`src/rtl/jtkiwi_shr_pkg.sv`:
```
// Shared definitions for the sub-CPU side of the main/sub shared-RAM port:
// FSM state encoding, bus widths and the latched request payload.
package jtkiwi_shr_pkg;

  localparam int unsigned SHR_AW = 13;
  localparam int unsigned SHR_DW = 8;

  typedef enum logic [2:0] {
    ST_IDLE = 3'd0,
    ST_ARB  = 3'd1,
    ST_ACC  = 3'd2,
    ST_DONE = 3'd3,
    ST_REL  = 3'd4
  } shr_state_e;

  // Request held stable toward the main block from ARB entry to IDLE
  typedef struct packed {
    logic              rnw;
    logic [SHR_AW-1:0] addr;
    logic [SHR_DW-1:0] data;
  } shr_req_t;

endpackage

```
`src/rtl/jtkiwi_shr_bridge_if.sv`:
```
// Bus bundle between the sub Z80 wrapper, the bridge and the main CPU block.
//   cpu_*    : decoded sub-CPU shared-RAM cycle, read data and WAIT
//   shr_*    : request / address / write data toward the main block
//   sub_rnw  : shared-RAM direction for the sub side
//   mshramen : main CPU currently owns the RAM
//   shr_dout : registered shared-RAM read port
// slave  : the bridge's view; master : the surrounding system's view.
interface jtkiwi_shr_bridge_if;
  import jtkiwi_shr_pkg::*;

  logic              cpu_cs;
  logic              cpu_rnw;
  logic [SHR_AW-1:0] cpu_addr;
  logic [SHR_DW-1:0] cpu_dout;
  logic [SHR_DW-1:0] cpu_din;
  logic              wait_n;
  logic              shr_cs;
  logic [SHR_AW-1:0] shr_addr;
  logic [SHR_DW-1:0] shr_din;
  logic              sub_rnw;
  logic              mshramen;
  logic [SHR_DW-1:0] shr_dout;

  modport slave (
    input  cpu_cs, cpu_rnw, cpu_addr, cpu_dout, mshramen, shr_dout,
    output cpu_din, wait_n, shr_cs, shr_addr, shr_din, sub_rnw
  );

  modport master (
    output cpu_cs, cpu_rnw, cpu_addr, cpu_dout, mshramen, shr_dout,
    input  cpu_din, wait_n, shr_cs, shr_addr, shr_din, sub_rnw
  );

endinterface

```
`src/rtl/jtkiwi_shr_bridge.sv`:
```
// Sub-CPU side of the main/sub shared-RAM port. Converts a decoded sub-CPU
// shared-RAM cycle into a held request toward the main block, infers the
// grant from mshramen staying low for GNT_LEN samples, captures read data
// and stalls the sub CPU on wait_n until the access has completed.
// Ports:
//   clk, rst_n : clock, asynchronous active-low reset
//   bus        : slave view of jtkiwi_shr_bridge_if (CPU and shared-RAM side)
//   stall_err  : sticky, arbitration lasted TMO cycles without a grant
//   st_dout    : debug {stall_err, 2'd0, gcnt[1:0], state[2:0]}
module jtkiwi_shr_bridge
  import jtkiwi_shr_pkg::*;
#(
  parameter int unsigned TMO     = 255,
  parameter int unsigned GNT_LEN = 2
) (
  input  logic                clk,
  input  logic                rst_n,
  jtkiwi_shr_bridge_if.slave  bus,
  output logic                stall_err,
  output logic [7:0]          st_dout
);

  localparam int unsigned TW = $clog2(TMO + 1);
  // gcnt is at least 2 bits wide so the debug view can always show gcnt[1:0]
  localparam int unsigned GW = ($clog2(GNT_LEN + 1) < 2) ? 2 : $clog2(GNT_LEN + 1);

  shr_state_e        state_q, state_d;
  shr_req_t          req_q, req_d;
  logic              shr_cs_q, shr_cs_d;
  logic [SHR_DW-1:0] cpu_din_q, cpu_din_d;
  logic              stall_err_q, stall_err_d;
  logic [GW-1:0]     gcnt_q, gcnt_d, gcnt_inc;
  logic [TW-1:0]     tcnt_q, tcnt_d;

  // State and datapath registers
  always_ff @(posedge clk or negedge rst_n) begin
    if (!rst_n) begin
      state_q     <= ST_IDLE;
      req_q       <= '{rnw: 1'b1, addr: '0, data: '0};
      shr_cs_q    <= 1'b0;
      cpu_din_q   <= '0;
      stall_err_q <= 1'b0;
      gcnt_q      <= '0;
      tcnt_q      <= '0;
    end else begin
      state_q     <= state_d;
      req_q       <= req_d;
      shr_cs_q    <= shr_cs_d;
      cpu_din_q   <= cpu_din_d;
      stall_err_q <= stall_err_d;
      gcnt_q      <= gcnt_d;
      tcnt_q      <= tcnt_d;
    end
  end

  // Next-state, request latch, grant/timeout counters
  always_comb begin
    state_d     = state_q;
    req_d       = req_q;
    shr_cs_d    = shr_cs_q;
    cpu_din_d   = cpu_din_q;
    stall_err_d = stall_err_q;
    gcnt_d      = gcnt_q;
    tcnt_d      = tcnt_q;
    gcnt_inc    = gcnt_q + GW'(1);

    case (state_q)
      ST_IDLE: begin
        if (bus.cpu_cs) begin
          req_d    = '{rnw: bus.cpu_rnw, addr: bus.cpu_addr, data: bus.cpu_dout};
          shr_cs_d = 1'b1;
          gcnt_d   = '0;
          tcnt_d   = '0;
          state_d  = ST_ARB;
        end
      end
      ST_ARB: begin
        if (!bus.cpu_cs) begin
          shr_cs_d  = 1'b0;
          req_d.rnw = 1'b1;
          state_d   = ST_REL;
        end else begin
          if (tcnt_q != TW'(TMO)) begin
            tcnt_d = tcnt_q + TW'(1);
            if (tcnt_q == TW'(TMO - 1)) stall_err_d = 1'b1;
          end
          // Any main-side ownership sample restarts the grant count
          if (bus.mshramen) begin
            gcnt_d = '0;
          end else begin
            gcnt_d = gcnt_inc;
            if (gcnt_inc == GW'(GNT_LEN)) state_d = ST_ACC;
          end
        end
      end
      ST_ACC: begin
        if (!bus.cpu_cs) begin
          shr_cs_d  = 1'b0;
          req_d.rnw = 1'b1;
          state_d   = ST_REL;
        end else begin
          if (req_q.rnw) cpu_din_d = bus.shr_dout;
          state_d = ST_DONE;
        end
      end
      ST_DONE: begin
        if (!bus.cpu_cs) begin
          shr_cs_d  = 1'b0;
          req_d.rnw = 1'b1;
          state_d   = ST_REL;
        end
      end
      ST_REL:  state_d = ST_IDLE;
      default: state_d = ST_IDLE;
    endcase
  end

  // WAIT is released only once the access is done; forced high in reset
  assign bus.wait_n   = ~rst_n | ~(bus.cpu_cs & (state_q != ST_DONE));
  assign bus.shr_cs   = shr_cs_q;
  assign bus.shr_addr = req_q.addr;
  assign bus.shr_din  = req_q.data;
  assign bus.sub_rnw  = req_q.rnw;
  assign bus.cpu_din  = cpu_din_q;
  assign stall_err    = stall_err_q;
  assign st_dout      = {stall_err_q, 2'b00, gcnt_q[1:0], state_q};

endmodule
```
`src/flat_wrapper.sv`:
```
// flat-port wrapper written by rule: the top's interface ports become plain ports
module jtkiwi_shr_bridge_flat import jtkiwi_shr_pkg::*;
#(
  parameter int unsigned TMO     = 255,
  parameter int unsigned GNT_LEN = 2
)
  (clk, rst_n, stall_err, st_dout, bus_cpu_cs, bus_cpu_rnw, bus_cpu_addr, bus_cpu_dout, bus_mshramen, bus_shr_dout, bus_cpu_din, bus_wait_n, bus_shr_cs, bus_shr_addr, bus_shr_din, bus_sub_rnw);
  jtkiwi_shr_bridge_if bus_i ();
  input  logic clk;
  input  logic rst_n;
  output logic stall_err;
  output logic [7:0] st_dout;
  input wire logic [$bits(bus_i.cpu_cs)-1:0] bus_cpu_cs;
  input wire logic [$bits(bus_i.cpu_rnw)-1:0] bus_cpu_rnw;
  input wire logic [$bits(bus_i.cpu_addr)-1:0] bus_cpu_addr;
  input wire logic [$bits(bus_i.cpu_dout)-1:0] bus_cpu_dout;
  input wire logic [$bits(bus_i.mshramen)-1:0] bus_mshramen;
  input wire logic [$bits(bus_i.shr_dout)-1:0] bus_shr_dout;
  output wire logic [$bits(bus_i.cpu_din)-1:0] bus_cpu_din;
  output wire logic [$bits(bus_i.wait_n)-1:0] bus_wait_n;
  output wire logic [$bits(bus_i.shr_cs)-1:0] bus_shr_cs;
  output wire logic [$bits(bus_i.shr_addr)-1:0] bus_shr_addr;
  output wire logic [$bits(bus_i.shr_din)-1:0] bus_shr_din;
  output wire logic [$bits(bus_i.sub_rnw)-1:0] bus_sub_rnw;
  assign bus_i.cpu_cs = bus_cpu_cs;
  assign bus_i.cpu_rnw = bus_cpu_rnw;
  assign bus_i.cpu_addr = bus_cpu_addr;
  assign bus_i.cpu_dout = bus_cpu_dout;
  assign bus_i.mshramen = bus_mshramen;
  assign bus_i.shr_dout = bus_shr_dout;
  assign bus_cpu_din = bus_i.cpu_din;
  assign bus_wait_n = bus_i.wait_n;
  assign bus_shr_cs = bus_i.shr_cs;
  assign bus_shr_addr = bus_i.shr_addr;
  assign bus_shr_din = bus_i.shr_din;
  assign bus_sub_rnw = bus_i.sub_rnw;
  jtkiwi_shr_bridge #(.TMO(TMO), .GNT_LEN(GNT_LEN)) u_core (.clk(clk), .rst_n(rst_n), .bus(bus_i), .stall_err(stall_err), .st_dout(st_dout));
endmodule
```
`config.mk`:
```
export PLATFORM = ihp-sg13g2
export DESIGN_NAME = jtkiwi_shr_bridge_flat
export DESIGN_NICKNAME = d
export VERILOG_FILES = /design/src/rtl/jtkiwi_shr_pkg.sv /design/src/rtl/jtkiwi_shr_bridge_if.sv /design/src/rtl/jtkiwi_shr_bridge.sv /design/src/flat_wrapper.sv
export SDC_FILE = /design/constraint.sdc
export NUM_CORES = 1
export LEC_CHECK = 0
export ABC_AREA = 1
export BUFFER_PORTS_ARGS = -buffer_cell sg13g2_buf_4
export CORE_MARGIN = 30
export CORE_UTILIZATION = 51
export DETAILED_ROUTE_END_ITERATION = 8
export GPL_TIMING_DRIVEN = 0
export PLACE_DENSITY = 0.82
export SKIP_CTS_REPAIR_TIMING = 1
export SYNTH_ARGS = -nofsm -noshare
export SYNTH_HDL_FRONTEND = slang
export SYNTH_SLANG_ARGS = --single-unit
```
`constraint.sdc`:
```
create_clock -name clk -period 1.2 [get_ports clk]
set_input_delay 0.12 -clock clk [delete_from_list [all_inputs] [get_ports clk]]
set_output_delay 0.12 -clock clk [all_outputs]
set_load 0.02 [all_outputs]
```
==> results.sh, run 1 <==
export IMPL_clockBufferDepth=2
export IMPL_grt_usage=0.0520
export IMPL_finalPower_uw=5790
export IMPL_nFillCells=344
export IMPL_grt_pass1_wl_um=11900
export IMPL_drt_drc_violations_left=0
export IMPL_r2r_cells=8
export IMPL_cp_end_kind="flop"
export IMPL_wire_per_inst_um=26.4
export IMPL_metal2Wirelength_um=4490
export IMPL_vias=1574
export IMPL_die_w_um=145
export IMPL_synth_area_leaders="dfrbpq_1 60%, mux2_1 10%, nand2_1 7.5%, o21ai_1 4.5%, inv_1 3.4%"
export IMPL_finalMaxSlewViolations=0
export IMPL_initial_core_util=0.521
export IMPL_dr_wl_metal3_um=3470
export IMPL_skew_ns=0.00330
export IMPL_fmax_mhz=903
export IMPL_crit_type="reg2reg"
export IMPL_netlist_instances=198
export IMPL_maxCapViolCount=0
export IMPL_tightest_slew_ns=0.227
export IMPL_ys_ff_latch=45
export IMPL_dpl_worst_slack_ns=0.0230
export IMPL_cp_arrival_ns=1.22
export IMPL_cts_tree="done"
export IMPL_min_period_ns=1.11
export IMPL_setup_tns_ns=0
export IMPL_ir_drop_uv=15500
export IMPL_hold_violations=0
export IMPL_grt_start_max_net_pins=9
export IMPL_cts_inserted_buffers=9
export IMPL_wl_metal4_um=57
export IMPL_synth_warnings=1
export IMPL_drv_fanout=0
export IMPL_seq_area_frac_synth=0.602
export IMPL_synth_distinct_cells=23
export IMPL_dieArea_um2=20900
export IMPL_vias_per_cell=5.19
export IMPL_die_h_um=145
export IMPL_drt_total_wl_um=8010
export IMPL_hold_class="in2reg"
export IMPL_ioPinCount=75
export IMPL_syn_area_um2=3660
export IMPL_grt_remaining_overflow=0
export IMPL_gp_congestion=0.533
export IMPL_synth_top_area_cell="dfrbpq_1"
export IMPL_holdWs_ns=0.0457
export IMPL_root_buffer="buf_4"
export IMPL_relSlewSlack=0.910
export IMPL_htreeDepth=3
export IMPL_dp_cells=284
export IMPL_diodes=0
export IMPL_status="finished clean"
export IMPL_io_buffers=72
export IMPL_row_count=22
export IMPL_core_area_um2=7030
export IMPL_grt_pass1_vias=1674
export IMPL_nWellTaps=0
export IMPL_clkLatencyLatePin_ns=0.22
export IMPL_path_max_fanout=6
export IMPL_antenna_found_initial=0
export IMPL_whs_path_depth=2
export IMPL_first_pass_iters=4
export IMPL_pwr_density_cell_nw_per_um2=1160
export IMPL_layout_cells_non_filler=303
export IMPL_synth_top_area_frac=0.602
export IMPL_total_leakage_power_uw=0.162
export IMPL_required_ns=1.31
export IMPL_startpoint_type="flop"
export IMPL_finalSetupViolCount=0
export IMPL_drt_iter0_markers=92
export IMPL_num_nets_final=336
export IMPL_clock_sinks=45
export IMPL_drive_gt1_frac=0.314
export IMPL_ant_nets=0
export IMPL_final_period_utilization=0.923
export IMPL_worst_slack_ns=0.0928
export IMPL_syn_avg_cell_area_um2=18.5
export IMPL_cts_clk_slew_worst_paths_ns=0.05
export IMPL_syn_to_final_growth_pct=36.8
export IMPL_hpwl_um=6670
[kinds of logic (layout without fill, tap and decap cells)]
kind of cell    count (synthesis)  in the layout  share of synthesized area
compound gates                 22             22                     0.0545
xor+xnor                        1              1                    0.00396
mux                            21             21                      0.104
simple gates                   78             78                      0.176
flops                          45             45                      0.602
other cells                     1              2                    0.00198
buf+inv                        30            134                     0.0575
[worst paths after layout]
check | slack [ns] | to | from
worst max-delay path | 0.09 | u_core.tcnt_q[7] | u_core.state_q[0]
worst min register to register | 0.29 | u_core.bus.cpu_din[5] | u_core.bus.cpu_din[5]
max in group asynchronous | 0.52 | u_core.bus.shr_din[6] | rst_n
worst max register to register | 0.09 | u_core.tcnt_q[7] | u_core.state_q[0]
min in group asynchronous | 0.19 | u_core.tcnt_q[3] | rst_n
worst min-delay path | 0.05 | u_core.bus.sub_rnw | bus_cpu_rnw
[sequential cells by signal, summed over array words and instances, names as in the netlist]
register             flops
u_core.bus.shr_din       8
u_core.bus.shr_addr     13
u_core.gcnt_q            2
u_core.bus.sub_rnw       1
u_core.bus.shr_cs        1
u_core.tcnt_q            8
u_core.state_q           3
u_core.bus.cpu_din       8
u_core.stall_err         1
[power breakdown]
group | total [uW] | internal [uW] | switching, uW
Clock | 601 | 283 | 318
Sequential | 3120 | 2870 | 249
Combinational | 2060 | 1080 | 979
[synth_stat cells]
master	instances
dfrbpq_1	45
nand2_1	38
inv_1	23
mux2_1	21
o21ai_1	18
nand3_1	9
nor2_1	9
nor3_1	5
a21oi_1	4
nand2_2	4
nand2b_1	4
buf_1	3
nor2_2	3
buf_4	2
nor2b_1	2
and2_1	1
buf_8	1
inv_4	1
nand2b_2	1
nand3b_1	1
or2_1	1
tielo	1
xnor2_1	1
[through the flow]
stage,utilization,area [um^2]
finish,0.713,5010
global route,0.713,5010
CTS,0.705,4960
detailed placement,0.684,4810
global placement,0.671,4710
floorplan,-,3670
[area by class of cell]
cell class / instances / area [um^2] / area share
multi-input cells: 122 / 1240 / 0.247
plain buffers: 6 / 74.4 / 0.0148
flip-flops and latches: 45 / 2200 / 0.440
clock inverters: 3 / 16.3 / 0.00326
tie cells: 2 / 14.5 / 0.00290
inverters: 24 / 136 / 0.0272
clock buffers: 9 / 131 / 0.0261
repair buffers: 92 / 1190 / 0.238
[placed cells by master, fill, tap and decap left out, drive strengths merged]
| cell | netlist | layout |
|---|---|---|
| a21oi | 4 | 4 |
| and2 | 1 | 1 |
| buf | 6 | 107 |
| dfrbpq | 45 | 45 |
| inv | 24 | 27 |
| mux2 | 21 | 21 |
| nand2 | 42 | 42 |
| nand2b | 5 | 5 |
| nand3 | 9 | 9 |
| nand3b | 1 | 1 |
| nor2 | 12 | 12 |
| nor2b | 2 | 2 |
| nor3 | 5 | 5 |
| o21ai | 18 | 18 |
| or2 | 1 | 1 |
| tielo | 1 | 2 |
| xnor2 | 1 | 1 |
[critical path, stage by stage, from the launching register on]
cell,delay (ns)
dfrbpq_1,0.21
inv_1,0.05
nor2_1,0.13
nand2_2,0.13
inv_1,0.16
nand2_1,0.09
a21oi_1,0.09
nand2_1,0.07
nand2_1,0.04
[layer usage]
metal / GRT usage / part of all wire / vias to the layer above
Metal3: 0.0816 / 0.43 / 13
Metal4: 0 / 0.0071 / 0
Metal5: 0 / 0 / -
Metal1: - / - / 878
Metal2: 0.132 / 0.56 / 683
Note: power is estimated with default switching activity, not from simulation.
==> run 2, diff against run 1 <==
--- a/config.mk
+++ b/config.mk
@@ -7,11 +7,13 @@
 export LEC_CHECK = 0
 export ABC_AREA = 1
 export BUFFER_PORTS_ARGS = -buffer_cell sg13g2_buf_4
+export CELL_PAD_IN_SITES_DETAIL_PLACEMENT = 1
+export CELL_PAD_IN_SITES_GLOBAL_PLACEMENT = 1
 export CORE_MARGIN = 30
-export CORE_UTILIZATION = 51
+export CORE_UTILIZATION = 40
 export DETAILED_ROUTE_END_ITERATION = 8
 export GPL_TIMING_DRIVEN = 0
-export PLACE_DENSITY = 0.82
+export PLACE_DENSITY_LB_ADDON = 0.1
 export SKIP_CTS_REPAIR_TIMING = 1
 export SYNTH_ARGS = -nofsm -noshare
 export SYNTH_HDL_FRONTEND = slang
==> run 2 against run 1 <==
  * Sequential cell count stayed put
  * Final cell count stayed put
  * Largest power group unchanged
  * Clock power is 3% higher
==> results.sh, run 2 (synthesis results as in run 1) <==
export IMPL_fmax_mhz=935
export IMPL_startpoint="u_core.state_q[2]"
export IMPL_wire_per_inst_um=29.1
export IMPL_skew_ns=0.00352
export IMPL_htreeDepth=3
export IMPL_drt_drc_violations_left=0
export IMPL_cts_tree="done"
export IMPL_startpoint_type="flop"
export IMPL_grt_remaining_overflow=0
export IMPL_wl_metal4_um=35
export IMPL_grt_pass1_wl_um=13000
export IMPL_switching_share=0.271
export IMPL_timing_rr_start="u_core.state_q[2]"
export IMPL_layout_core_utilization=0.558
export IMPL_r2r_cells=6
export IMPL_nFillCells=604
export IMPL_cp_end_kind="flop"
export IMPL_hold_class="in2reg"
export IMPL_grt_usage=0.0507
export IMPL_grt_start_max_net_pins=9
export IMPL_internal_power_uw=4240
export IMPL_total_leakage_power_uw=0.252
export IMPL_row_count=25
export IMPL_drive_gt1_frac=0.317
export IMPL_status="finished clean"
export IMPL_largest_reg_flops=13
export IMPL_drt_iter0_markers=52
export IMPL_relSlewSlack=0.904
export IMPL_dp_cells=282
export IMPL_die_w_um=156
export IMPL_diodes=0
export IMPL_min_period_ns=1.07
export IMPL_rsz0062_at_grt="no"
export IMPL_cp_arrival_ns=1.17
export IMPL_worst_slack_ns=0.130
export IMPL_finalMaxSlewViolations=0
export IMPL_syn_to_final_growth_pct=36.9
export IMPL_metal2Wirelength_um=4870
export IMPL_hold_violations=0
export IMPL_p_clk_frac=0.106
export IMPL_tightest_slew_ns=0.240
export IMPL_initial_core_util=0.408
export IMPL_final_period_utilization=0.892
export IMPL_cts_clk_slew_worst_paths_ns=0.05
export IMPL_final_common_cell="buf_4"
export IMPL_dpl_worst_slack_ns=-0.0275
export IMPL_layout_common_cells="83 x buf_4, 45 x dfrbpq_1, 37 x nand2_1"
export IMPL_maxCapViolCount=0
export IMPL_antenna_found_initial=0
export IMPL_drt_total_wl_um=8820
export IMPL_whs_path_depth=2
export IMPL_drv_fanout=0
export IMPL_clock_sinks=45
export IMPL_reg2reg_slack_ns=0.13
export IMPL_ir_drop_uv=13400
export IMPL_crit_type="reg2reg"
export IMPL_num_nets_final=336
export IMPL_power_frac_seq=0.537
export IMPL_layout_cells_non_filler=303
export IMPL_clkLatencyLatePin_ns=0.22
export IMPL_cts_inserted_buffers=9
export IMPL_crit_end="u_core.bus.cpu_din[1]"
export IMPL_hpwl_um=7420
export IMPL_vias=1603
export IMPL_dieArea_um2=24200
export IMPL_nWellTaps=0
export IMPL_ant_nets=0
export IMPL_power_switching_uw=1580
export IMPL_path_max_fanout=8
export IMPL_io_buffers=72
export IMPL_pwr_density_cell_nw_per_um2=1160
export IMPL_ioPinCount=75
export IMPL_core_area_um2=8980
export IMPL_finalSetupViolCount=0
export IMPL_first_pass_iters=4
export IMPL_grt_pass1_vias=1807
export IMPL_root_buffer="buf_4"
export IMPL_pwr_share_comb=0.357
export IMPL_r2r_end="u_core.bus.cpu_din[1]"
export IMPL_vias_per_cell=5.29
export IMPL_dr_wl_metal3_um=3920
export IMPL_required_ns=1.30
export IMPL_gp_congestion=0.547
export IMPL_clockBufferDepth=2
export IMPL_die_h_um=156
==> run 2: cell count changes in the layout (fill, tap and decap cells not counted) <==
cell / delta
nand2_1: -1
nand2_2: +1
==> run 2: cell type report <==
cell class                 count  area (um^2)  share of cell area
timing repair buffer          92         1190               0.238
inverter                      24          136              0.0271
clock inverter                 3         16.3             0.00326
clock buffer                   9          131              0.0261
sequential                    45         2200               0.440
tie                            2         14.5             0.00290
multi-input combinational    122         1240               0.248
buffer                         6         74.4              0.0148
==> run 2: worst max-delay path: stages (launching register included) <==
cell and delay [ns]:
dfrbpq_1 0.22, nor2_2 0.10, nand3_1 0.12, nand2b_2 0.18, buf_8 0.11, buf_2 0.12
o21ai_1 0.09
==> run 2: worst min-delay path by stage <==
| stage | from | endpoint | slack, ns |
|---|---|---|---|
| after floorplan | bus_cpu_cs | u_core.state_q[2] | 0.19 |
| after global placement | bus_cpu_rnw | u_core.bus.sub_rnw | 0.27 |
| after detailed placement | u_core.bus.cpu_din[3] | u_core.bus.cpu_din[3] | 0.29 |
| after CTS | bus_cpu_rnw | u_core.bus.sub_rnw | 0.04 |
| after global routing | bus_cpu_rnw | u_core.bus.sub_rnw | 0.03 |
| final | bus_cpu_rnw | u_core.bus.sub_rnw | 0.05 |
==> run 2: power by group through the flow <==
stage | Combinational, uW | Sequential (uW) | Clock (uW)
final | 2070 | 3120 | 619
after floorplan | 765 | 3410 | 0
after global routing | 2250 | 3180 | 691
after CTS | 2100 | 3140 | 636
after global placement | 2030 | 3150 | 0
after detailed placement | 2110 | 3150 | 0
==> run 2: stage by stage <==
step	total power (uW)	instance area [um^2]	TNS [ns]	hold WS, ns
floorplan	4170	3670	0	0.194
global placement	5180	4710	0	0.275
detailed placement	5260	4790	-0.113	0.286
CTS	5880	4940	-0.163	0.0437
global route	6130	5010	0	0.0307
finish	5820	5010	0	0.0493
==> run 2: metal layers <==
layer / global-route usage / up-vias / share of wire
Metal3: 0.0830 / 8 / 0.44
Metal1: - / 873 / -
Metal2: 0.124 / 722 / 0.55
Metal5: 0 / - / 0
Metal4: 0 / 0 / 0.0040
==> run 3, diff against run 2 <==
--- a/config.mk
+++ b/config.mk
@@ -13,7 +13,7 @@
 export CORE_UTILIZATION = 40
 export DETAILED_ROUTE_END_ITERATION = 8
 export GPL_TIMING_DRIVEN = 0
-export PLACE_DENSITY_LB_ADDON = 0.1
+export PLACE_DENSITY = 0.8
 export SKIP_CTS_REPAIR_TIMING = 1
 export SYNTH_ARGS = -nofsm -noshare
 export SYNTH_HDL_FRONTEND = slang
==> run 3 against run 2 <==
  * Clock power is 0.6% lower
  * Sequential power about the same
  * Hold slack better by 0.0079 ns
  * Global-route usage down 0.091 points
  * Critical path depth unchanged
  * Fmax fell by 4.9%
  * Clock-buffer cell count did not move
  * Largest power group unchanged
==> results.sh, run 3 (synthesis results as in run 1) <==
export IMPL_hold_class="in2reg"
export IMPL_drv_fanout=0
export IMPL_holdWs_ns=0.0573
export IMPL_metal2Wirelength_um=4970
export IMPL_gp_congestion=0.545
export IMPL_min_period_ns=1.12
export IMPL_row_count=25
export IMPL_grt_start_max_net_pins=9
export IMPL_critPathMaxStageDelay_ns=0.25
export IMPL_ioPinCount=75
export IMPL_layout_core_utilization=0.558
export IMPL_maxCapViolCount=0
export IMPL_hold_violations=0
export IMPL_syn_to_final_growth_pct=36.9
export IMPL_slowest_stage="buf_1"
export IMPL_crit_buf_inv=5
export IMPL_skew_ns=0.00365
export IMPL_num_nets_final=336
export IMPL_total_leakage_power_uw=0.254
export IMPL_cp_arrival_ns=1.00
export IMPL_grt_pass1_vias=1769
export IMPL_grt_usage=0.0498
export IMPL_antenna_found_initial=0
export IMPL_crit_chain="buf_4 > buf_1 > buf_1 > buf_2 > nand3_1 > buf_4"
export IMPL_wl_metal4_um=53
export IMPL_pwr_density_cell_nw_per_um2=1160
export IMPL_fmax_mhz=889
export IMPL_initial_core_util=0.408
export IMPL_die_h_um=156
export IMPL_tightest_slew_ns=0.238
export IMPL_dr_wl_metal3_um=3960
export IMPL_finalMaxSlewViolations=0
export IMPL_rsz0062_at_grt="no"
export IMPL_root_buffer="buf_4"
export IMPL_startpoint_type="input pin"
export IMPL_hpwl_um=7360
export IMPL_crit_type="in2out"
export IMPL_final_period_utilization=0.937
export IMPL_layout_common_cells="83 x buf_4, 44 x dfrbpq_1, 38 x nand2_1"
export IMPL_finalPower_uw=5830
export IMPL_ant_nets=0
export IMPL_diodes=0
export IMPL_drt_total_wl_um=8980
export IMPL_first_pass_iters=4
export IMPL_stdcell_area_um2=5010
export IMPL_relSlewSlack=0.905
export IMPL_cts_tree="done"
export IMPL_finalSetupViolCount=0
export IMPL_cp_end_kind="output pin"
export IMPL_ir_drop_uv=8380
export IMPL_dieArea_um2=24200
export IMPL_path_max_fanout=8
export IMPL_core_area_um2=8980
export IMPL_largest_reg_flops=13
export IMPL_clkLatencyLatePin_ns=0.22
export IMPL_clock_sinks=45
export IMPL_vias_per_cell=5.27
export IMPL_status="finished clean"
export IMPL_wire_per_inst_um=29.6
export IMPL_cts_clk_slew_worst_paths_ns=0.04
export IMPL_grt_remaining_overflow=0
export IMPL_worst_slack_ns=0.0750
export IMPL_clockBufferDepth=2
export IMPL_cts_inserted_buffers=9
export IMPL_htreeDepth=3
export IMPL_placed_cell_area_um2=4800
export IMPL_drive_gt1_frac=0.320
export IMPL_nWellTaps=0
export IMPL_drt_drc_violations_left=0
export IMPL_cpLargestDelayFamily="buffers and inverters"
export IMPL_dpl_worst_slack_ns=-0.0208
export IMPL_required_ns=1.08
export IMPL_vias=1597
export IMPL_io_buffers=72
export IMPL_grt_pass1_wl_um=12900
export IMPL_die_w_um=156
export IMPL_drt_iter0_markers=48
export IMPL_final_common_cell="buf_4"
==> run 3: per-layer routing <==
layer,share of wire,vias to the layer above,track usage
Metal5,0,-,0
Metal4,0.0059,0,0
Metal3,0.44,11,0.0821
Metal2,0.55,708,0.121
Metal1,-,878,-
==> run 3: area by class of cell <==
type / instances / area, um^2
Timing Repair Buffer: 92 / 1200
Buffer: 6 / 74.4
Clock buffer: 9 / 131
Sequential cell: 45 / 2210
Clock inverter: 3 / 16.3
Tie cell: 2 / 14.5
Fill cell: 590 / 3970
Inverter: 24 / 136
Multi-Input combinational cell: 122 / 1240
==> run 3: report_power, final <==
part           switching (uW)  total (uW)  internal [uW]
clock                     331         615            283
combinational            1000        2080           1080
sequential                255        3130           2880
==> run 3: worst paths after layout <==
path / start / to / slack (ns) / cells after the start
setup / recovery: rst_n / bus_wait_n / 0.08 / 6
hold / removal: bus_cpu_rnw / u_core.bus.sub_rnw / 0.06 / 2
setup reg to reg: u_core.state_q[2] / u_core.bus.cpu_din[2] / 0.09 / 6
hold reg to reg: u_core.bus.cpu_din[7] / u_core.bus.cpu_din[7] / 0.30 / 2
max in group asynchronous: rst_n / u_core.bus.shr_din[5] / 0.44 / 4
min in group asynchronous: rst_n / u_core.tcnt_q[4] / 0.23 / 2
==> run 3: per-stage QoR <==
stage | instances | TNS (ns)
4_1_cts | 295 | -0.165
3_5_place_dp | 283 | -0.0501
6_report | 303 | 0
2_1_floorplan | 199 | 0
5_1_grt | 303 | 0
3_3_place_gp | 271 | 0
